--- src/rtl/opendap_swd_pkg.sv ---
// Shared definitions for the SWD host engine: ACK codes, phase encoding and
// the request-header builder.
package opendap_swd_pkg;

    // ACK as seen on the wire, bit0 = first bit received
    localparam logic [2:0] ACK_OK    = 3'b001;
    localparam logic [2:0] ACK_WAIT  = 3'b010;
    localparam logic [2:0] ACK_FAULT = 3'b100;

    typedef enum logic [3:0] {
        ST_IDLE,
        ST_HDR,
        ST_TRN1,
        ST_ACK,
        ST_RDATA,
        ST_TRN2,
        ST_WDATA,
        ST_LRST,
        ST_TAIL
    } swd_state_e;

    function automatic logic hdr_parity(input logic ap_ndp, input logic r_nw,
                                        input logic [1:0] addr);
        return ap_ndp ^ r_nw ^ addr[0] ^ addr[1];
    endfunction

    // Bit 0 is the first bit on the wire: start, APnDP, RnW, A2, A3, parity, stop, park
    function automatic logic [7:0] swd_header(input logic ap_ndp, input logic r_nw,
                                              input logic [1:0] addr);
        return {1'b1, 1'b0, hdr_parity(ap_ndp, r_nw, addr), addr[1], addr[0],
                r_nw, ap_ndp, 1'b1};
    endfunction

endpackage

--- src/rtl/opendap_swd_host_clkgen.sv ---
// SWCLK generator: toggles every CLK_DIV clk cycles while enabled, otherwise
// parks low. Strobes mark the clk edge on which swclk rises or falls.
module opendap_swd_host_clkgen #(
    parameter int CLK_DIV = 2
) (
    input  logic clk,
    input  logic rst,
    input  logic en_i,
    output logic swclk_o,
    output logic rise_o,
    output logic fall_o
);

    localparam int CW = (CLK_DIV > 1) ? $clog2(CLK_DIV) : 1;
    localparam logic [CW-1:0] CNT_LAST = CW'(CLK_DIV - 1);

    logic [CW-1:0] cnt_q;
    logic          swclk_q;
    logic          tick;

    assign tick     = en_i && (cnt_q == CNT_LAST);
    assign rise_o   = tick && !swclk_q;
    assign fall_o   = tick && swclk_q;
    assign swclk_o  = swclk_q;

    always_ff @(posedge clk or posedge rst) begin
        if (rst) begin
            cnt_q   <= '0;
            swclk_q <= 1'b0;
        end else if (!en_i) begin
            cnt_q   <= '0;
            swclk_q <= 1'b0;
        end else if (tick) begin
            cnt_q   <= '0;
            swclk_q <= ~swclk_q;
        end else begin
            cnt_q   <= cnt_q + CW'(1);
        end
    end

endmodule

--- src/rtl/opendap_swd_host.sv ---
// SWD host serial engine: runs one DP/AP transfer or line reset per command
// and returns one response. Bits are driven on SWCLK falls, sampled on rises.
module opendap_swd_host
    import opendap_swd_pkg::*;
#(
    parameter int CLK_DIV        = 2,
    parameter int IDLE_CYCLES    = 2,
    parameter int LINERESET_ONES = 56
) (
    input  logic        clk,
    input  logic        rst,
    output logic        swclk_o,
    output logic        swdo_o,
    output logic        swdo_en_o,
    input  logic        swdi_i,
    input  logic        cmd_valid_i,
    output logic        cmd_rdy_o,
    input  logic        cmd_linereset_i,
    input  logic        cmd_ap_ndp_i,
    input  logic        cmd_r_nw_i,
    input  logic [1:0]  cmd_addr_i,
    input  logic [31:0] cmd_wdata_i,
    output logic        rsp_valid_o,
    output logic [2:0]  rsp_ack_o,
    output logic [31:0] rsp_rdata_o,
    output logic        rsp_parity_err_o
);

    localparam int MAXB0 = (LINERESET_ONES > 33) ? LINERESET_ONES : 33;
    localparam int MAXB  = (IDLE_CYCLES > MAXB0) ? IDLE_CYCLES : MAXB0;
    localparam int BW    = $clog2(MAXB + 1);
    localparam logic [BW-1:0] HDR_LAST  = BW'(7);
    localparam logic [BW-1:0] ACK_LAST  = BW'(2);
    localparam logic [BW-1:0] DATA_LAST = BW'(32);
    localparam logic [BW-1:0] LR_LAST   = BW'(LINERESET_ONES - 1);
    localparam logic [BW-1:0] TAIL_LAST = BW'((IDLE_CYCLES > 0) ? IDLE_CYCLES - 1 : 0);
    localparam bit            HAS_TAIL  = (IDLE_CYCLES > 0);

    swd_state_e    state_q;
    logic [BW-1:0] bit_q;
    logic [6:0]    hdr_q;
    logic [32:0]   data_q;   // {parity, data}: write payload out, read payload in
    logic [2:0]    ack_q;
    logic          rnw_q;
    logic          swdo_q, swdo_en_q, cmd_rdy_q;
    logic          rsp_valid_q, rsp_perr_q;
    logic [2:0]    rsp_ack_q;
    logic [31:0]   rsp_rdata_q;

    logic       rise, fall;
    logic       rd_ok, wr_ok, body_done, finish;
    logic [7:0] hdr_w;

    opendap_swd_host_clkgen #(.CLK_DIV(CLK_DIV)) u_clkgen (
        .clk     (clk),
        .rst     (rst),
        .en_i    (state_q != ST_IDLE),
        .swclk_o (swclk_o),
        .rise_o  (rise),
        .fall_o  (fall)
    );

    assign hdr_w = swd_header(cmd_ap_ndp_i, cmd_r_nw_i, cmd_addr_i);

    always_comb begin
        rd_ok     = (ack_q == ACK_OK) && rnw_q;
        wr_ok     = (ack_q == ACK_OK) && !rnw_q;
        body_done = 1'b0;
        case (state_q)
            ST_TRN2:  body_done = !wr_ok;
            ST_WDATA: body_done = (bit_q == DATA_LAST);
            ST_LRST:  body_done = (bit_q == LR_LAST);
            default:  body_done = 1'b0;
        endcase
        finish = (body_done && !HAS_TAIL) || (state_q == ST_TAIL && bit_q == TAIL_LAST);
    end

    always_ff @(posedge clk or posedge rst) begin
        if (rst) begin
            state_q     <= ST_IDLE;
            bit_q       <= '0;
            hdr_q       <= '0;
            data_q      <= '0;
            ack_q       <= '0;
            rnw_q       <= 1'b0;
            swdo_q      <= 1'b0;
            swdo_en_q   <= 1'b0;
            cmd_rdy_q   <= 1'b1;
            rsp_valid_q <= 1'b0;
            rsp_ack_q   <= '0;
            rsp_rdata_q <= '0;
            rsp_perr_q  <= 1'b0;
        end else begin
            rsp_valid_q <= 1'b0;
            if (rsp_valid_q) cmd_rdy_q <= 1'b1;

            if (state_q == ST_IDLE) begin
                if (cmd_valid_i && cmd_rdy_q) begin
                    state_q   <= cmd_linereset_i ? ST_LRST : ST_HDR;
                    cmd_rdy_q <= 1'b0;
                    bit_q     <= '0;
                    hdr_q     <= hdr_w[7:1];
                    data_q    <= {^cmd_wdata_i, cmd_wdata_i};
                    ack_q     <= '0;
                    rnw_q     <= cmd_r_nw_i && !cmd_linereset_i;
                    swdo_q    <= cmd_linereset_i | hdr_w[0];
                    swdo_en_q <= 1'b1;
                end
            end else if (rise) begin
                if (state_q == ST_ACK)   ack_q  <= {swdi_i, ack_q[2:1]};
                if (state_q == ST_RDATA) data_q <= {swdi_i, data_q[32:1]};
            end else if (fall) begin
                if (finish) begin
                    state_q     <= ST_IDLE;
                    swdo_q      <= 1'b0;
                    swdo_en_q   <= 1'b0;
                    rsp_valid_q <= 1'b1;
                    rsp_ack_q   <= ack_q;
                    rsp_rdata_q <= rd_ok ? data_q[31:0] : 32'h0;
                    rsp_perr_q  <= rd_ok && ((^data_q[31:0]) != data_q[32]);
                end else if (body_done) begin
                    state_q   <= ST_TAIL;
                    bit_q     <= '0;
                    swdo_q    <= 1'b0;
                    swdo_en_q <= 1'b1;
                end else begin
                    bit_q <= bit_q + BW'(1);
                    case (state_q)
                        ST_HDR: begin
                            if (bit_q == HDR_LAST) begin
                                state_q   <= ST_TRN1;
                                bit_q     <= '0;
                                swdo_q    <= 1'b0;
                                swdo_en_q <= 1'b0;
                            end else begin
                                swdo_q <= hdr_q[0];
                                hdr_q  <= {1'b0, hdr_q[6:1]};
                            end
                        end
                        ST_TRN1: begin
                            state_q <= ST_ACK;
                            bit_q   <= '0;
                        end
                        ST_ACK: begin
                            if (bit_q == ACK_LAST) begin
                                state_q <= rd_ok ? ST_RDATA : ST_TRN2;
                                bit_q   <= '0;
                            end
                        end
                        ST_RDATA: begin
                            if (bit_q == DATA_LAST) begin
                                state_q <= ST_TRN2;
                                bit_q   <= '0;
                            end
                        end
                        // Only a write with ACK=OK reaches here; the turnaround hands the line back
                        ST_TRN2: begin
                            state_q   <= ST_WDATA;
                            bit_q     <= '0;
                            swdo_q    <= data_q[0];
                            swdo_en_q <= 1'b1;
                        end
                        ST_WDATA: begin
                            swdo_q <= data_q[1];
                            data_q <= {1'b0, data_q[32:1]};
                        end
                        default: ;
                    endcase
                end
            end
        end
    end

    assign swdo_o           = swdo_q;
    assign swdo_en_o        = swdo_en_q;
    assign cmd_rdy_o        = cmd_rdy_q;
    assign rsp_valid_o      = rsp_valid_q;
    assign rsp_ack_o        = rsp_ack_q;
    assign rsp_rdata_o      = rsp_rdata_q;
    assign rsp_parity_err_o = rsp_perr_q;

endmodule
--- config.mk ---
export PLATFORM = asap7
export DESIGN_NAME = opendap_swd_host
export DESIGN_NICKNAME = d
export VERILOG_FILES = /design/src/rtl/opendap_swd_pkg.sv /design/src/rtl/opendap_swd_host_clkgen.sv /design/src/rtl/opendap_swd_host.sv
export SDC_FILE = /design/constraint.sdc
export NUM_CORES = 1
export LEC_CHECK = 0
export BUFFER_PORTS_ARGS = -buffer_cell BUFx2_ASAP7_75t_R
export CAP_MARGIN = 30
export CELL_PAD_IN_SITES_DETAIL_PLACEMENT = 0
export CELL_PAD_IN_SITES_GLOBAL_PLACEMENT = 1
export CORE_MARGIN = 1.5
export CORE_UTILIZATION = 52
export CORNER = BC
export CTS_CLUSTER_SIZE = 30
export DETAILED_ROUTE_END_ITERATION = 6
export PLACE_DENSITY = 0.95
export SLEW_MARGIN = 20
export SYNTH_ARGS = -nofsm -noshare
export SYNTH_HDL_FRONTEND = slang
export SYNTH_HIERARCHICAL = 1
export SYNTH_MINIMUM_KEEP_SIZE = 0
export SYNTH_SLANG_ARGS = --single-unit
--- constraint.sdc ---
# times in ps, capacitances in fF
create_clock -name clk -period 780 [get_ports clk]
set_input_delay 78 -clock clk [delete_from_list [all_inputs] [get_ports clk]]
set_output_delay 78 -clock clk [all_outputs]
set_load 2 [all_outputs]
--- asap7_excerpts/config.mk ---
# Some lines of asap7/config.mk
# The design's config.mk overrides what is set with ?=.
export DONT_USE_CELLS          = *x1p*_ASAP7* *xp*_ASAP7*
export DONT_USE_CELLS          += SDF* ICG*
export PLACE_DENSITY ?= 0.60
export MIN_ROUTING_LAYER       ?= M2
export MIN_CLK_ROUTING_LAYER   ?= M4
export MAX_ROUTING_LAYER       ?= M7
--- asap7_excerpts/tech.lef ---
# Some lines of asap7/lef/asap7_tech_1x_201209.lef
LAYER M2
  TYPE ROUTING ;
  DIRECTION HORIZONTAL ;
  WIDTH 0.018 ;
  PITCH 0.045 0.036 ;
END M2
LAYER M3
  TYPE ROUTING ;
  DIRECTION VERTICAL ;
  PITCH 0.036 ;
  WIDTH 0.018 ;
END M3
LAYER M4
  TYPE ROUTING ;
  DIRECTION HORIZONTAL ;
  PITCH 0.048 ;
  WIDTH 0.024 ;
END M4
LAYER M5
  TYPE ROUTING ;
  DIRECTION VERTICAL ;
  PITCH 0.048 ;
  WIDTH 0.024 ;
END M5
LAYER M6
  TYPE ROUTING ;
  DIRECTION HORIZONTAL ;
  PITCH 0.064 ;
  WIDTH 0.032 ;
END M6
LAYER M7
  TYPE ROUTING ;
  DIRECTION VERTICAL ;
  PITCH 0.064 ;
  WIDTH 0.032 ;
  TYPE ROUTING ;
  DIRECTION VERTICAL ;
END M7
# Some lines of asap7/lef/asap7sc7p5t_28_R_1x_220121a.lef
SITE asap7sc7p5t
  CLASS CORE ;
  SIZE 0.054 BY 0.270 ;
END asap7sc7p5t
--- asap7_excerpts/setRC.tcl ---
# Some lines of asap7/setRC.tcl
# Resistance in kohm and capacitance in fF, per um of wire. Final timing uses extracted values instead.
set_layer_rc -layer M2 -resistance 4.62311E-02 -capacitance 1.84542E-01
set_layer_rc -layer M3 -resistance 3.63251E-02 -capacitance 1.53955E-01
set_layer_rc -layer M4 -resistance 2.03083E-02 -capacitance 1.89434E-01
set_layer_rc -layer M5 -resistance 1.93005E-02 -capacitance 1.71593E-01
set_layer_rc -layer M6 -resistance 1.18619E-02 -capacitance 1.76146E-01
set_layer_rc -layer M7 -resistance 1.25311E-02 -capacitance 1.47030E-01
set_wire_rc -signal -resistance 3.23151E-02 -capacitance 1.73323E-01
set_wire_rc -clock -resistance 5.13971E-02 -capacitance 1.44549E-01
--- asap7_excerpts/cells.lib ---
/* An excerpt, not the whole library; the values are those that the flow read. Cells: for some kinds
   of gate, the type with the most total area after synthesis of the first run. Some cells of the
   worst setup path after synthesis of the first run are included. Delay tables are given for some
   arcs of that path, cut to the rows and columns near its slews and loads. Where several tables fit
   an arc's edges, the slowest sets its delay; tables that set no delay on this path are left out.
   Further tables are examples, with their first few index points only. All files have the units and
   conditions of the first. Other cells, attributes and tables are omitted. */
/* asap7/lib/NLDM/asap7sc7p5t_AO_RVT_FF_nldm_211120.lib.gz */
library (asap7sc7p5t_AO_RVT_FF_nldm_211120) {
  delay_model : table_lookup;
  capacitive_load_unit (1,ff);
  leakage_power_unit : "1pW";
  time_unit : "1ps";
  voltage_unit : "1V";
  nom_temperature : 0;
  nom_voltage : 0.77;
  operating_conditions (PVT_0P77V_0C) {
    process : 1;
    temperature : 0;
    voltage : 0.77;
  }
  lu_table_template (delay_template_7x7_x1) {
    variable_1 : input_net_transition;
    variable_2 : total_output_net_capacitance;
  }
  cell (AO21x1_ASAP7_75t_R) {
    area : 0.08748;
    pin (Y) {
      direction : output;
      function : "(A1 * A2) + (B)";
      max_capacitance : 46.08;
      timing () {
        related_pin : "B";
        timing_sense : positive_unate;
        timing_type : combinational;
        when : "(!A1 * A2)";
        cell_rise (delay_template_7x7_x1) {
          index_1 ("20, 40");
          index_2 ("0.72, 1.44");
          values ( \
            "13.9533, 16.1035", \
            "16.7949, 18.9545" \
          );
        }
      }
    }
    pin (A1) {
      direction : input;
      capacitance : 0.620008;
      rise_capacitance : 0.620008;
      fall_capacitance : 0.611597;
    }
    pin (A2) {
      direction : input;
      capacitance : 0.634173;
      rise_capacitance : 0.634173;
      fall_capacitance : 0.634001;
    }
    pin (B) {
      direction : input;
      capacitance : 0.634463;
      rise_capacitance : 0.626818;
      fall_capacitance : 0.634463;
    }
  }
  cell (AOI21x1_ASAP7_75t_R) {
    area : 0.11664;
    leakage_power () {
      value : 80.7926;
    }
    pin (Y) {
      direction : output;
      function : "(!A1 * !B) + (!A2 * !B)";
      max_capacitance : 23.04;
    }
    pin (A1) {
      direction : input;
      capacitance : 1.23979;
      rise_capacitance : 1.22328;
      fall_capacitance : 1.23979;
    }
    pin (A2) {
      direction : input;
      capacitance : 1.08977;
      rise_capacitance : 1.08884;
      fall_capacitance : 1.08977;
    }
    pin (B) {
      direction : input;
      capacitance : 1.24162;
      rise_capacitance : 1.24162;
      fall_capacitance : 1.23913;
    }
  }
}
/* asap7/lib/NLDM/asap7sc7p5t_INVBUF_RVT_FF_nldm_220122.lib.gz */
library (asap7sc7p5t_INVBUF_RVT_FF_nldm_211120) {
  lu_table_template (delay_template_7x7_x1) {
    variable_1 : input_net_transition;
    variable_2 : total_output_net_capacitance;
  }
  cell (BUFx2_ASAP7_75t_R) {
    area : 0.0729;
    pin (Y) {
      direction : output;
      function : "A";
      max_capacitance : 92.16;
      timing () {
        related_pin : "A";
        timing_sense : positive_unate;
        timing_type : combinational;
        cell_fall (delay_template_7x7_x1) {
          index_1 ("5, 10, 20");
          index_2 ("5.76, 11.52");
          values ( \
            "19.421, 26.363", \
            "21.0313, 27.9712", \
            "24.1683, 31.066" \
          );
        }
      }
    }
    pin (A) {
      direction : input;
      capacitance : 0.577042;
      rise_capacitance : 0.577042;
      fall_capacitance : 0.576706;
    }
  }
  cell (INVx1_ASAP7_75t_R) {
    area : 0.04374;
    pin (Y) {
      direction : output;
      function : "!A";
      max_capacitance : 46.08;
      timing () {
        related_pin : "A";
        timing_sense : negative_unate;
        timing_type : combinational;
        cell_rise (delay_template_7x7_x1) {
          index_1 ("10, 20");
          index_2 ("2.88, 5.76, 11.52");
          values ( \
            "12.5882, 20.1878, 35.2695", \
            "16.0743, 23.6779, 38.7117" \
          );
        }
      }
    }
    pin (A) {
      direction : input;
      capacitance : 0.683716;
      rise_capacitance : 0.683678;
      fall_capacitance : 0.683716;
    }
  }
}
/* asap7/lib/NLDM/asap7sc7p5t_OA_RVT_FF_nldm_211120.lib.gz */
library (asap7sc7p5t_OA_RVT_FF_nldm_211120) {
  cell (OAI21x1_ASAP7_75t_R) {
    area : 0.11664;
    leakage_power () {
      value : 91.5746;
    }
    pin (Y) {
      direction : output;
      function : "(!A1 * !A2) + (!B)";
      max_capacitance : 46.08;
    }
    pin (A1) {
      direction : input;
      capacitance : 1.23921;
      rise_capacitance : 1.23921;
      fall_capacitance : 1.22492;
    }
    pin (A2) {
      direction : input;
      capacitance : 1.07892;
      rise_capacitance : 1.07761;
      fall_capacitance : 1.07892;
    }
    pin (B) {
      direction : input;
      capacitance : 1.37889;
      rise_capacitance : 1.37827;
      fall_capacitance : 1.37889;
    }
  }
}
/* asap7/lib/NLDM/asap7sc7p5t_SIMPLE_RVT_FF_nldm_211120.lib.gz */
library (asap7sc7p5t_SIMPLE_RVT_FF_nldm_250407) {
  lu_table_template (delay_template_7x7) {
    variable_1 : input_net_transition;
    variable_2 : total_output_net_capacitance;
  }
  power_lut_template (power_template_7x7) {
    variable_1 : input_transition_time;
    variable_2 : total_output_net_capacitance;
  }
  cell (AND3x1_ASAP7_75t_R) {
    area : 0.08748;
    pin (Y) {
      direction : output;
      function : "(A * B * C)";
      max_capacitance : 46.08;
      timing () {
        related_pin : "B";
        timing_sense : positive_unate;
        timing_type : combinational;
        cell_rise (delay_template_7x7) {
          index_1 ("20, 40, 80");
          index_2 ("0.72, 1.44");
          values ( \
            "19.5793, 22.1907", \
            "22.2795, 24.9614", \
            "26.2325, 28.9676" \
          );
        }
      }
    }
    pin (A) {
      direction : input;
      capacitance : 0.653322;
      rise_capacitance : 0.652422;
      fall_capacitance : 0.653322;
    }
    pin (B) {
      direction : input;
      capacitance : 0.612447;
      rise_capacitance : 0.612447;
      fall_capacitance : 0.601276;
    }
    pin (C) {
      direction : input;
      capacitance : 0.645417;
      rise_capacitance : 0.645417;
      fall_capacitance : 0.633478;
    }
  }
  cell (NAND2x1_ASAP7_75t_R) {
    area : 0.08748;
    cell_leakage_power : 73.0228;
    leakage_power () {
      value : 73.0228;
    }
    pin (Y) {
      direction : output;
      function : "(!A) + (!B)";
      max_capacitance : 46.08;
    }
    pin (A) {
      direction : input;
      capacitance : 1.07898;
      rise_capacitance : 1.07898;
      fall_capacitance : 1.04531;
    }
    pin (B) {
      direction : input;
      capacitance : 1.08055;
      rise_capacitance : 1.07894;
      fall_capacitance : 1.08055;
    }
  }
  cell (NOR2x1_ASAP7_75t_R) {
    area : 0.08748;
    pin (Y) {
      direction : output;
      function : "(!A * !B)";
      max_capacitance : 46.08;
      timing () {
        related_pin : "B";
        timing_sense : negative_unate;
        timing_type : combinational;
        cell_rise (delay_template_7x7) {
          index_1 ("10, 20, 40");
          index_2 ("2.88, 5.76");
          values ( \
            "13.2457, 20.7021", \
            "16.3684, 23.8618", \
            "20.9371, 30.0901" \
          );
        }
      }
    }
    pin (A) {
      direction : input;
      capacitance : 1.08944;
      rise_capacitance : 1.05275;
      fall_capacitance : 1.08944;
    }
    pin (B) {
      direction : input;
      capacitance : 1.10419;
      rise_capacitance : 1.10419;
      fall_capacitance : 1.10223;
    }
  }
  cell (XNOR2x2_ASAP7_75t_R) {
    area : 0.16038;
    cell_leakage_power : 154.365;
    leakage_power () {
      value : 154.365;
    }
    pin (Y) {
      direction : output;
      function : "(A * B) + (!A * !B)";
      max_capacitance : 92.16;
      internal_power () {
        related_pin : "B";
        rise_power (power_template_7x7) {
          index_1 ("5, 10, 20");
          index_2 ("1.44, 2.88, 5.76");
          values ( \
            "1.28126, 1.30148, 1.31864", \
            "1.26902, 1.28803, 1.30624", \
            "1.2616, 1.28099, 1.29937" \
          );
        }
      }
    }
    pin (A) {
      direction : input;
      capacitance : 1.08224;
      rise_capacitance : 1.07583;
      fall_capacitance : 1.08224;
    }
    pin (B) {
      direction : input;
      capacitance : 1.01434;
      rise_capacitance : 1.01434;
      fall_capacitance : 0.918217;
    }
  }
}
/* asap7/lib/NLDM/asap7sc7p5t_SEQ_RVT_FF_nldm_220123.lib */
library (asap7sc7p5t_SEQ_RVT_FF_nldm_220123) {
  power_lut_template (passive_power_template_7x1) {
    variable_1 : input_transition_time;
  }
  cell (DFFASRHQNx1_ASAP7_75t_R) {
    area : 0.37908;
    leakage_power () {
      value : 190.671;
    }
    pin (QN) {
      direction : output;
      function : "IQN";
      max_capacitance : 46.08;
    }
    pin (CLK) {
      direction : input;
      capacitance : 0.503152;
      rise_capacitance : 0.503152;
      fall_capacitance : 0.502958;
      internal_power () {
        when : "(!D * !RESETN * !SETN * !QN)";
        rise_power (passive_power_template_7x1) {
          index_1 ("5, 10, 20");
          values ( \
            "0.3345, 0.32966, 0.324972" \
          );
        }
      }
    }
    pin (D) {
      direction : input;
      capacitance : 0.623429;
      rise_capacitance : 0.623429;
      fall_capacitance : 0.620511;
    }
    pin (RESETN) {
      direction : input;
      capacitance : 0.802909;
      rise_capacitance : 0.802909;
      fall_capacitance : 0.800303;
    }
    pin (SETN) {
      direction : input;
      capacitance : 1.16446;
      rise_capacitance : 1.16211;
      fall_capacitance : 1.16446;
    }
    ff (IQN,IQNN) {
      clear : "!SETN";
      clocked_on : "CLK";
      next_state : "!D";
      preset : "!RESETN";
    }
  }
}
# After elaboration in Yosys (flattened, before gate mapping)

Index checks and enable logic that the tools add are counted.

Shift-type cells: 0
Eq/ne operators: 27
Div/mod/pow operators: 0
Add/subtract/negate cells: 2
Multipliers: 0
Bitwise operators: 6
Reduce and logical (&&, ||, !) cells: 36
Mux-type cells: 70
$lt $le $gt $ge: 0

Operators by type and width:

| kind                | number |
|---|---|
| $mux 33             | 8 |
| $reduce_xor 32->1   | 2 |
| $mux 7              | 8 |
| $mux 6              | 9 |
| $mux 4              | 9 |
| $mux 32             | 1 |
| $mux 1              | 25 |
| $pmux 6 s4          | 1 |
| $pmux 4 s5          | 1 |
| $eq 4x3->1 const B  | 4 |
| $mux 3              | 5 |
| $reduce_and 7->1    | 2 |
| $eq 6x6->1 const B  | 2 |
| $reduce_and 4->1    | 3 |
| $ne 5x5->1 const B  | 2 |
| $logic_and 1x1->1   | 9 |
| $eq 4x2->1 const B  | 2 |
| $ne 2x1->1 const B  | 4 |
| $reduce_bool 2->1   | 4 |
| $reduce_bool 8->1   | 1 |
| $add 6x1->6 const B | 1 |
| $eq 6x1->1 const B  | 1 |
| $eq 6x2->1 const B  | 1 |
| $eq 6x3->1 const B  | 1 |
| 24 further kinds    | 35 |

ROM bits: 0
RAM bits: 0
Logic and storage cells: 156
Memories: 0
Bits in latches: 0
Register bits: 96
Input port bits: 41

# Longest topological paths before layout

Gate-level depths: netlist of the first run.

Word-level depth: 10
Mapped depth: 12
Gate-level depth less buffers: 10

# By module

Netlist of the first run, hierarchy kept.

Modules (own cells, without submodules):

| module                  | seq. area each (sq um) | times used | area an instance (sq um) | cells each |
|---|---|---|---|---|
| opendap_swd_host        | 35.634                 | 1          | 84.360                   | 569 |
| opendap_swd_host_clkgen | 0.758                  | 1          | 1.560                    | 11 |

# Worst setup path after synthesis of the first run

Ideal clock, no wire load.

Path type: reg2reg
Start point: reg state_q[1]
End point: reg hdr_q[0]
Buffers on the path: 3
Slack: 469.3 ps
Arrival: 295.5 ps
Period minus slack after synthesis: 310.7 ps
Stages on the path, launching flop included: 13
Setup time: 15.1 ps
Cell sequence: DFFASRHQNx1 -> AND4x1 -> BUFx2 -> INVx1 -> AND3x1 -> BUFx2 -> NOR3x1 -> NOR2x1 -> AO21x1 -> BUFx2 -> INVx1 -> OA211x2 -> AOI21x1

Word-level cells in the longest chain between the ends: 5
Elaborated cells on any way between the ends: 21
Those cells by class: eq/ne (10); mux (2); reduce/logical (9)

RTL lines:

| item                       | RTL line                      | source |
|---|---|---|
| start: declaration         | opendap_swd_host.sv:39        | `swd_state_e state_q;` |
| start signal: assignment   | opendap_swd_host.sv:99        | `state_q <= cmd_linereset_i ? ST_LRST : ST_HDR;` |
| start signal: assignment   | opendap_swd_host.sv:146       | `state_q <= rd_ok ? ST_RDATA : ST_TRN2;` |
| $reduce_bool 4->1          | opendap_swd_host.sv:57        | `.en_i (state_q != ST_IDLE),` |
| $logic_and 1x1->1          | opendap_swd_host_clkgen.sv:21 | `assign tick = en_i && (cnt_q == CNT_LAST);` |
| $logic_and 1x1->1          | opendap_swd_host_clkgen.sv:22 | `assign rise_o = tick && !swclk_q;` |
| via rise                   | opendap_swd_host.sv:50        | `logic rise, fall;` |
| $ne 2x1->1 (no line)       | n/a                           |  |
| $reduce_and 7->1 (no line) | n/a                           |  |
| end signal: assignment     | opendap_swd_host.sv:102       | `hdr_q <= hdr_w[7:1];` |
| end signal: assignment     | opendap_swd_host.sv:137       | `hdr_q <= {1'b0, hdr_q[6:1]};` |
| end: declaration           | opendap_swd_host.sv:41        | `logic [6:0] hdr_q;` |

The timed path passes the listed nets, and every way through them passes these cells.
A chain may end at the register's enable or synchronous reset.

# Worst setup path after layout of the first run

Start point: reg state_q[1]
End point: reg rsp_rdata_q[24], in the netlist rsp_rdata_o[24]

Elaborated cells on any way between the ends: 10
Those cells by class: eq/ne (1); bitwise (2); reduce/logical (7)

RTL lines:

| item                       | RTL line                      | source |
|---|---|---|
| $reduce_bool 4->1          | opendap_swd_host.sv:57        |  |
| $logic_and 1x1->1          | opendap_swd_host_clkgen.sv:21 |  |
| $logic_and 1x1->1          | opendap_swd_host_clkgen.sv:23 | `assign fall_o = tick && swclk_q;` |
| via fall                   | opendap_swd_host.sv:50        |  |
| $reduce_and 4->1 (no line) | n/a                           |  |
| end signal: assignment     | opendap_swd_host.sv:119       | `rsp_rdata_q <= rd_ok ? data_q[31:0] : 32'h0;` |
| end: declaration           | opendap_swd_host.sv:48        | `logic [31:0] rsp_rdata_q;` |

The timed path passes the listed nets, and every way through them passes these cells.

# Cells and area after synthesis of the first run, for the excerpt's cell types

Cells by type:

| cell                          | number | total area (sq um) |
|---|---|---|
| DFFASRHQNx1                   | 96     | 36.392 |
| XNOR2x2                       | 59     | 9.462 |
| AOI21x1                       | 45     | 5.249 |
| NAND2x1                       | 53     | 4.636 |
| OAI21x1                       | 38     | 4.432 |
| INVx1                         | 66     | 2.887 |
| BUFx2                         | 29     | 2.114 |
| AO21x1                        | 20     | 1.750 |
| AND3x1                        | 17     | 1.487 |
| NOR2x1                        | 5      | 0.437 |
| types not in the excerpt (29) | 152    | 17.073 |
| total                         | 580    | 85.920 |

# Worst setup path after synthesis of the first run, arc by arc

Ideal clock, no wire load.

Path type: reg2reg
Launch clock arrival: 0.0 ps

Arcs:

| cell        | pins    | edges      | input slew (ps) | fanout | load (fF) | cell delay (ps) |
|---|---|---|---|---|---|---|
| DFFASRHQNx1 | CLK->QN | rise->fall | 0.0             | 7      | 4.60      | 51.0 |
| AND4x1      | A->Y    | fall->fall | 35.0            | 1      | 0.58      | 16.6 |
| BUFx2       | A->Y    | fall->fall | 6.2             | 9      | 6.19      | 20.3 |
| INVx1       | A->Y    | fall->rise | 18.3            | 13     | 9.34      | 32.4 |
| AND3x1      | B->Y    | rise->rise | 57.4            | 1      | 0.58      | 23.5 |
| BUFx2       | A->Y    | rise->rise | 9.3             | 6      | 5.37      | 20.0 |
| NOR3x1      | A->Y    | rise->fall | 18.9            | 5      | 3.93      | 18.8 |
| NOR2x1      | B->Y    | fall->rise | 29.5            | 4      | 3.68      | 20.8 |
| AO21x1      | B->Y    | rise->rise | 28.9            | 1      | 0.58      | 14.8 |
| BUFx2       | A->Y    | rise->rise | 7.9             | 9      | 8.00      | 23.2 |
| INVx1       | A->Y    | rise->fall | 26.5            | 5      | 2.80      | 15.5 |
| OA211x2     | B->Y    | fall->fall | 19.4            | 1      | 1.24      | 29.7 |
| AOI21x1     | B->Y    | fall->rise | 10.8            | 1      | 0.62      | 9.0 |

Arrival: 295.5 ps
Data required time: 764.9 ps
Slack: 469.3 ps

==> run metrics, run 1 <==
min cycle time layout between 500 and 600 ps; Peak VDD IR around 0.00098 V; ANT nets after route 0; total die area between 200 and 300 um^2; area share of xor/xnor cells in the synthesized design 12.7%; Syn-to-layout area delta 14.5%; post-synthesis simple-gate area fraction between 15 and 20%; clock tree sinks between 90 and 100; number of post-CTS setup repair buffers 0; via count 5881; P_int about 0.22 mW; DR iter-0 viols ~150; Fillers around 840; I/O Pins around 80; largest net degree at the start of global routing 45; register area share after synthesis 42.4%; CP max FO 38; Seq cells post-synth 96; Post-DP HPWL around 1.3 mm; H-tree levels 3; compound-cell area share of the yosys netlist roughly 22%; Critical Path Sink Type flip-flop; Total Wirelength 1.70 mm; GP Congestion 0.559; Clock Latency Late Sink 49 ps; Pins Over Slew Limit 0; M3 routed WL 879 um; Pwr per Cell Area between 3000 and 4000 nW/um^2; register share of total power 42.1%; Slew headroom 38.3%; clock root buffer BUFx4; Post-CTS Hold Buffers 0; DIE HEIGHT 15.9 um; Remaining Overflow, GRT 0; CTS max path bufs 2; post-DR wirelength/cell 2.04 um; slew of the pin with the lowest slew margin around 200 ps; post-CTS resize count 0; Min-Delay Path Class in2async; pre-CTS setup slack approximately 260 ps; Reg clk slew, reported paths 21 ps; Cell variety after synth 39; Max Cap Viol 0; Synth warnings 33; skew final approximately 3.3 ps; RR Endpoint rsp_rdata_o[24]; via-per-instance ratio between 7 and 8; PortBufs about 80; most frequent cells in the layout DFFASRHQNx1, TIEHIx1, BUFx2; Crit Path Class reg2reg; Nets 776; # setup viols final 0; M2 wire length between 500 and 600 um; Max Clk Rate roughly 1900 MHz; internal reg-to-reg setup slack roughly 250 ps; CTS tree done; CP Data Required Time ~810 ps; Die W ~16 um; Syn Inst Count 580; sw frac ~28%; Syn Std Cell Area about 86 um^2; Critical Path AT roughly 560 ps; Synth Flop Type DFFASRHQNx1; share of cells above drive strength 1 ~32%; post-route insts no fill about 830; startpoint types flip-flop; Design Area, Final 98.4 um^2; diodes inserted 0; GRT Overall Usage around 8.5%; net switching power roughly 0.084 mW; Reg2Reg Depth 9; RSZ-0062 raised after global routing no; final worst path period share between 60% and 70%; Placement Rows 47; TritonCTS buffer count 9; FFs w/ async S/R, synth 100%; main combinational cell family by area after synthesis compound AO/OA/AOI/OAI gates; reg2reg start state_q[1]; Detailed Routing Iterations Pass 1 3; Placed Area a little under 100 um^2; first-pass GRT wire length 2.77 mm; clock network fraction of design power between 40% and 50%; Hold Vio Cnt, Final 0; Core Area 162 um^2; vias in the first global route around 5500; Placed Cells incl. Taps around 820; Leak Pwr roughly 60 nW; adder-cell area share of the yosys netlist 0%; DRC violation count after routing 0; Logic pwr share around 16%; Final WS setup 252 ps; Initial Util between 50% and 60%; final setup TNS 0 ps; status finished clean; Synth Area per Inst approximately 0.15 um^2; M4 routed WL ~170 um
==> routing by layer <==
layer | vias to the layer above | track usage [%] | part of all wire, %
M3 | 407 | 17.7 | 52
M1 | 2168 | - | -
M7 | - | 0 | 0
M4 | 55 | 1.87 | 9.9
M2 | 3251 | 19.4 | 35
M6 | 0 | 0 | 0
M5 | 0 | 2.69 | 3.5
==> final cells by class <==
class / count / area (um^2) / area share, %
inverter: 67 / 2.97 / 3.02
clock buffer: 13 / 1.85 / 1.88
tap: 94 / 2.74 / 2.79
multi-input combinational: 379 / 43.5 / 44.2
tie: 96 / 4.20 / 4.27
clock inverter: 2 / 0.204 / 0.207
timing repair buffer: 86 / 6.58 / 6.68
sequential: 96 / 36.4 / 37.0
==> worst max path at each step <==
stage | start | endpoint | slack, ps | depth (start not counted)
floorplan | rst | cmd_rdy_o | 456 | 1
global placement | state_q[1] | rsp_rdata_o[26] | 273 | 9
detailed placement | state_q[1] | rsp_rdata_o[24] | 262 | 9
CTS | state_q[1] | rsp_rdata_o[24] | 257 | 9
global route | state_q[1] | rsp_rdata_o[25] | 231 | 9
finish | state_q[1] | rsp_rdata_o[24] | 252 | 9
==> state kept, by name, summed over array words and instances, names as in the netlist, 3 cells and up <==
| name | count |
|---|---|
| data_q | 33 |
| state_q | 4 |
| bit_q | 6 |
| hdr_q | 7 |
| rsp_ack_o | 3 |
| rsp_rdata_o | 32 |
| ack_q | 3 |
==> critical path, stage by stage (launching register included) <==
cell and delay [ps]:
DFFASRHQNx1 79, AND4x2 85, INVx1 62, AND3x2 27, INVx1 8, NOR3x1 19
NAND2x1 82, INVx1 54, BUFx3 49, OAI21x1 18
==> synthesized netlist by cell type, types with 10 or more instances <==
master	number	area share [%]
XNOR2x2	59	11
AOI21x1	45	6.1
AND4x1	10	1.2
AND3x1	17	1.7
DFFASRHQNx1	96	42
AO21x1	20	2.0
BUFx2	29	2.5
OAI21x1	38	5.2
NAND2x1	53	5.4
OR3x1	36	3.7
INVx1	66	3.4
AND2x2	11	1.1
OA211x2	37	5.0
==> power groups by stage <==
stage                     registers (mW)  logic [mW]  clock network, mW
final                              0.127      0.0479              0.127
after global routing               0.127      0.0498              0.134
after CTS                          0.127      0.0476              0.128
after detailed placement           0.131      0.0473                  0
after global placement             0.132      0.0465                  0
after floorplan                    0.132      0.0362                  0
==> kinds of logic (layout without fill, tap and decap cells) <==
| logic type | Yosys count | in the layout |
|---|---|---|
| flip-flops | 96 | 96 |
| AND/OR/NAND/NOR | 152 | 152 |
| buffers and inverters | 103 | 168 |
| other | 2 | 96 |
| AO/OA/AOI/OAI | 159 | 159 |
| XOR/XNOR | 68 | 68 |
==> through the flow <==
stage / util (%) / power, mW / hold slack (ps)
after global placement: 59.1 / 0.178 / 38.0
after detailed placement: 59.3 / 0.179 / 38.2
after floorplan: - / 0.169 / 36.9
final: 60.6 / 0.302 / 26.7
after CTS: 60.6 / 0.303 / 24.8
after global routing: 60.6 / 0.311 / 23.8
(Power assumes the default switching activity.)
==> run 2, diff against run 1 <==
--- a/config.mk
+++ b/config.mk
@@ -5,16 +5,17 @@
 export SDC_FILE = /design/constraint.sdc
 export NUM_CORES = 1
 export LEC_CHECK = 0
+export ABC_AREA = 1
 export BUFFER_PORTS_ARGS = -buffer_cell BUFx2_ASAP7_75t_R
 export CAP_MARGIN = 30
 export CELL_PAD_IN_SITES_DETAIL_PLACEMENT = 0
 export CELL_PAD_IN_SITES_GLOBAL_PLACEMENT = 1
 export CORE_MARGIN = 1.5
-export CORE_UTILIZATION = 52
+export CORE_UTILIZATION = 43
 export CORNER = BC
 export CTS_CLUSTER_SIZE = 30
 export DETAILED_ROUTE_END_ITERATION = 6
-export PLACE_DENSITY = 0.95
+export PLACE_DENSITY = 0.87
 export SLEW_MARGIN = 20
 export SYNTH_ARGS = -nofsm -noshare
 export SYNTH_HDL_FRONTEND = slang
==> constraint.sdc (replaced) <==
# times in ps, capacitances in fF
create_clock -name clk -period 450 [get_ports clk]
set_input_delay 45 -clock clk [delete_from_list [all_inputs] [get_ports clk]]
set_output_delay 45 -clock clk [all_outputs]
set_load 2 [all_outputs]
==> run 2 against run 1 <==
Non-clock buffer count up 1. Clock skew is 0.055 ps higher. Synthesized cell count increased by 11%. Sequential share of layout area fell by 1.6 points. Clock-buffer cell count increased by 2. Sequential power is 46% higher. Cell area rose by 4.5%. Global-route usage fell by 1.9 points. Die area is 21% higher. Clock power increased by 63%. Critical path type unchanged.
==> run metrics, run 2 <==
startpoint types flip-flop (unchanged); CP Data Required Time 492 ps (was 815 ps); Pwr per Cell Area 4580 nW/um^2 (was 3070 nW/um^2); Remaining Overflow, GRT 0 (unchanged); Leak Pwr 55.5 nW (was 59.1 nW); Detailed Routing Iterations Pass 1 4 (was 3); diodes inserted 0 (unchanged); I/O Pins 82 (unchanged); most frequent cells in the layout INVx1, DFFASRHQNx1, TIEHIx1 (was DFFASRHQNx1, TIEHIx1, BUFx2); vias in the first global route 5395 (was 5468); most common cell in the netlist INVx1 (was DFFASRHQNx1); Clock Latency Late Sink 49 ps (about the same); Max Clk Rate 2800 MHz (was 1890 MHz); largest net degree at the start of global routing 81 (was 45); Min-Delay Path Class in2async (unchanged); Cell variety after synth 34 (was 39); status finished clean (unchanged); first-pass GRT wire length 2.66 mm (was 2.77 mm); Reg2Reg Depth 13 (was 9); Reg clk slew, reported paths 21 ps (about the same); Final Total Pwr 0.471 mW (was 0.302 mW); Register Area 36.4 um^2 (unchanged); Die W 17.5 um (was 15.9 um); GP Congestion 0.562 (was 0.559); reg2reg start state_q[1] (unchanged); Critical Path Sink Type flip-flop (unchanged); H-tree levels 3 (unchanged); Core Area 206 um^2 (was 162 um^2); RSZ-0062 raised after global routing no (unchanged); CTS tree done (unchanged); post-DR wirelength/cell 1.78 um (was 2.04 um); via-per-instance ratio 6.25 (was 7.06); clock root buffer BUFx4 (unchanged); Critical Path AT 398 ps (was 563 ps); Synth Flop Type DFFASRHQNx1 (unchanged); Peak VDD IR 0.00171 V (was 0.000979 V); Syn-to-layout area delta 14.4% (was 14.5%); internal reg-to-reg setup slack 93 ps (was 252 ps); DR iter-0 viols 103 (was 148); Syn Inst Count 642 (was 580); Pins Over Slew Limit 0 (unchanged); commonest non-fill, non-tap cell in the layout INVx1; Initial Util 43.6% (was 52.9%); DRC violation count after routing 0 (unchanged); via count 5758 (was 5881); Synth warnings 33 (unchanged); RR Endpoint data_q[13] (was rsp_rdata_o[24]); Final WS setup 93.3 ps (was 252 ps); ANT nets after route 0 (unchanged); total die area 305 um^2 (was 251 um^2); Crit Path Class reg2reg (unchanged); number of post-CTS setup repair buffers 0 (unchanged); share of cells above drive strength 1 25.5% (was 32.2%); CTS max path bufs 2 (unchanged); largest reg by FF count data_q (unchanged); skew final 3.33 ps (was 3.28 ps); adder-cell area share of the yosys netlist 0% (unchanged); GRT Overall Usage 6.69% (was 8.54%); synth top area cells DFFASRHQNx1, XOR2x2, NOR2x1 (was DFFASRHQNx1, XNOR2x2, AOI21x1); pre-CTS setup slack 114 ps (was 262 ps); final setup TNS 0 ps (unchanged); CP max FO 41 (was 38); Total Wirelength 1.64 mm (was 1.70 mm); Hold Vio Cnt, Final 0 (unchanged); PortBufs 81 (unchanged); compound-cell area share of the yosys netlist 19.1% (was 21.5%); area share of the largest cell type after synthesis 40.5% (was 42.4%); area share of xor/xnor cells in the synthesized design 11.6% (was 12.7%); Placement Rows 53 (was 47); Seq cells post-synth 96 (unchanged); Synth Area per Inst 0.140 um^2 (was 0.148 um^2); DIE HEIGHT 17.5 um (was 15.9 um); FFs w/ async S/R, synth 100% (unchanged); clock tree sinks 96 (unchanged); # setup viols final 0 (unchanged); min cycle time layout 357 ps (was 528 ps); max reg flops 33 (unchanged); register area share after synthesis 40.5% (was 42.4%); area taken by multi-input logic gates 45.5 um^2 (was 43.5 um^2); post-synthesis simple-gate area fraction 19.9% (was 16.4%); Slew headroom 39.3% (was 38.3%); main combinational cell family by area after synthesis simple AND/OR/NAND/NOR gates (was compound AO/OA/AOI/OAI gates); Fillers 1113 (was 844); Syn Std Cell Area 89.9 um^2 (was 85.9 um^2); synth cell count leaders INVx1, DFFASRHQNx1, NOR2x1 (was DFFASRHQNx1, INVx1, XNOR2x2); Nets 851 (was 776); final worst path period share 79.3% (was 67.7%); TritonCTS buffer count 9 (unchanged); slew of the pin with the lowest slew margin 194 ps (was 197 ps); Max Cap Viol 0 (unchanged); most area-hungry cell type in the Yosys netlist DFFASRHQNx1 (unchanged); Post-DP HPWL 1.22 mm (was 1.30 mm)
## run 2: cell count changes after synthesis, sizes merged, moves of 12 or more
cell and change:
AO22 +33, INV +48, XOR2 +49, NOR2 +67, XNOR2 -52, BUF -12, NAND2 +14, OR3 -37
AO21 +37, OA211 -37, AOI21 -34
## run 2: metrics by stage
step	instance area, um^2	hold WS, ps	std cells	utilization (%)
after CTS	103	3.08	921	49.8
final	103	5.33	921	49.8
after detailed placement	101	39.5	904	48.9
after floorplan	94.0	31.9	736	-
after global placement	101	40.0	904	48.9
after global routing	103	2.58	921	49.8
## run 2: critical path, stage by stage (launching register included)
cell and delay (ps):
DFFASRHQNx1 68, NAND2x2 24, NOR2x2 13, INVx1 25
NAND3x1 19, INVx2 14, NOR2x2 12, NAND2x2 20
NOR2x1 21, NAND2x2 18, NAND2x2 8, BUFx3 38
NAND2x1 28, OAI21x1 11
## run 2: how the worst max path moves through the flow
stage	startpoint	endpoint	slack, ps	depth (start not counted)
floorplan	state_q[2]	data_q[26]	144	14
global placement	state_q[1]	data_q[20]	120	13
detailed placement	state_q[1]	data_q[15]	114	13
CTS	state_q[1]	data_q[15]	110	13
global route	state_q[1]	data_q[13]	84	13
finish	state_q[1]	data_q[13]	93	13
## run 2: area by class of cell
cell class	instances	share of cell area (%)
Sequential cell	96	35.4
Tap cell	106	3.01
Multi-Input combinational cell	405	44.2
Tie cell	96	4.08
Clock buffer	15	1.77
Timing Repair Buffer	87	6.35
Clock inverter	1	0.0851
Inverter	115	5.06
## run 2: cell families after synthesis
kind of cell	Yosys count
AND/OR/NAND/NOR	183
other	2
flip-flops	96
AO/OA/AOI/OAI	157
buffers and inverters	139
XOR/XNOR	65
## run 2: per-layer routing
metal	track usage (%)	vias to the layer above	wire, um
M7	0	-	0
M1	-	2261	-
M5	2.04	0	50
M4	1.86	49	144
M3	13.4	302	816
M2	15.4	3146	629
M6	0	0	0
## run 2: what timing repair did
action	in CTS	in global routing
hold buffers	1	0
gates resized for setup	0	0
hold endpoints to repair	2	0
## run 2: report_power, final
| group | internal (mW) | switching [mW] | leakage, nW |
|---|---|---|---|
| registers | 0.185 | 0 | 9.94 |
| logic | 0.0452 | 0.0338 | 44.0 |
| clock network | 0.0997 | 0.107 | 1.52 |
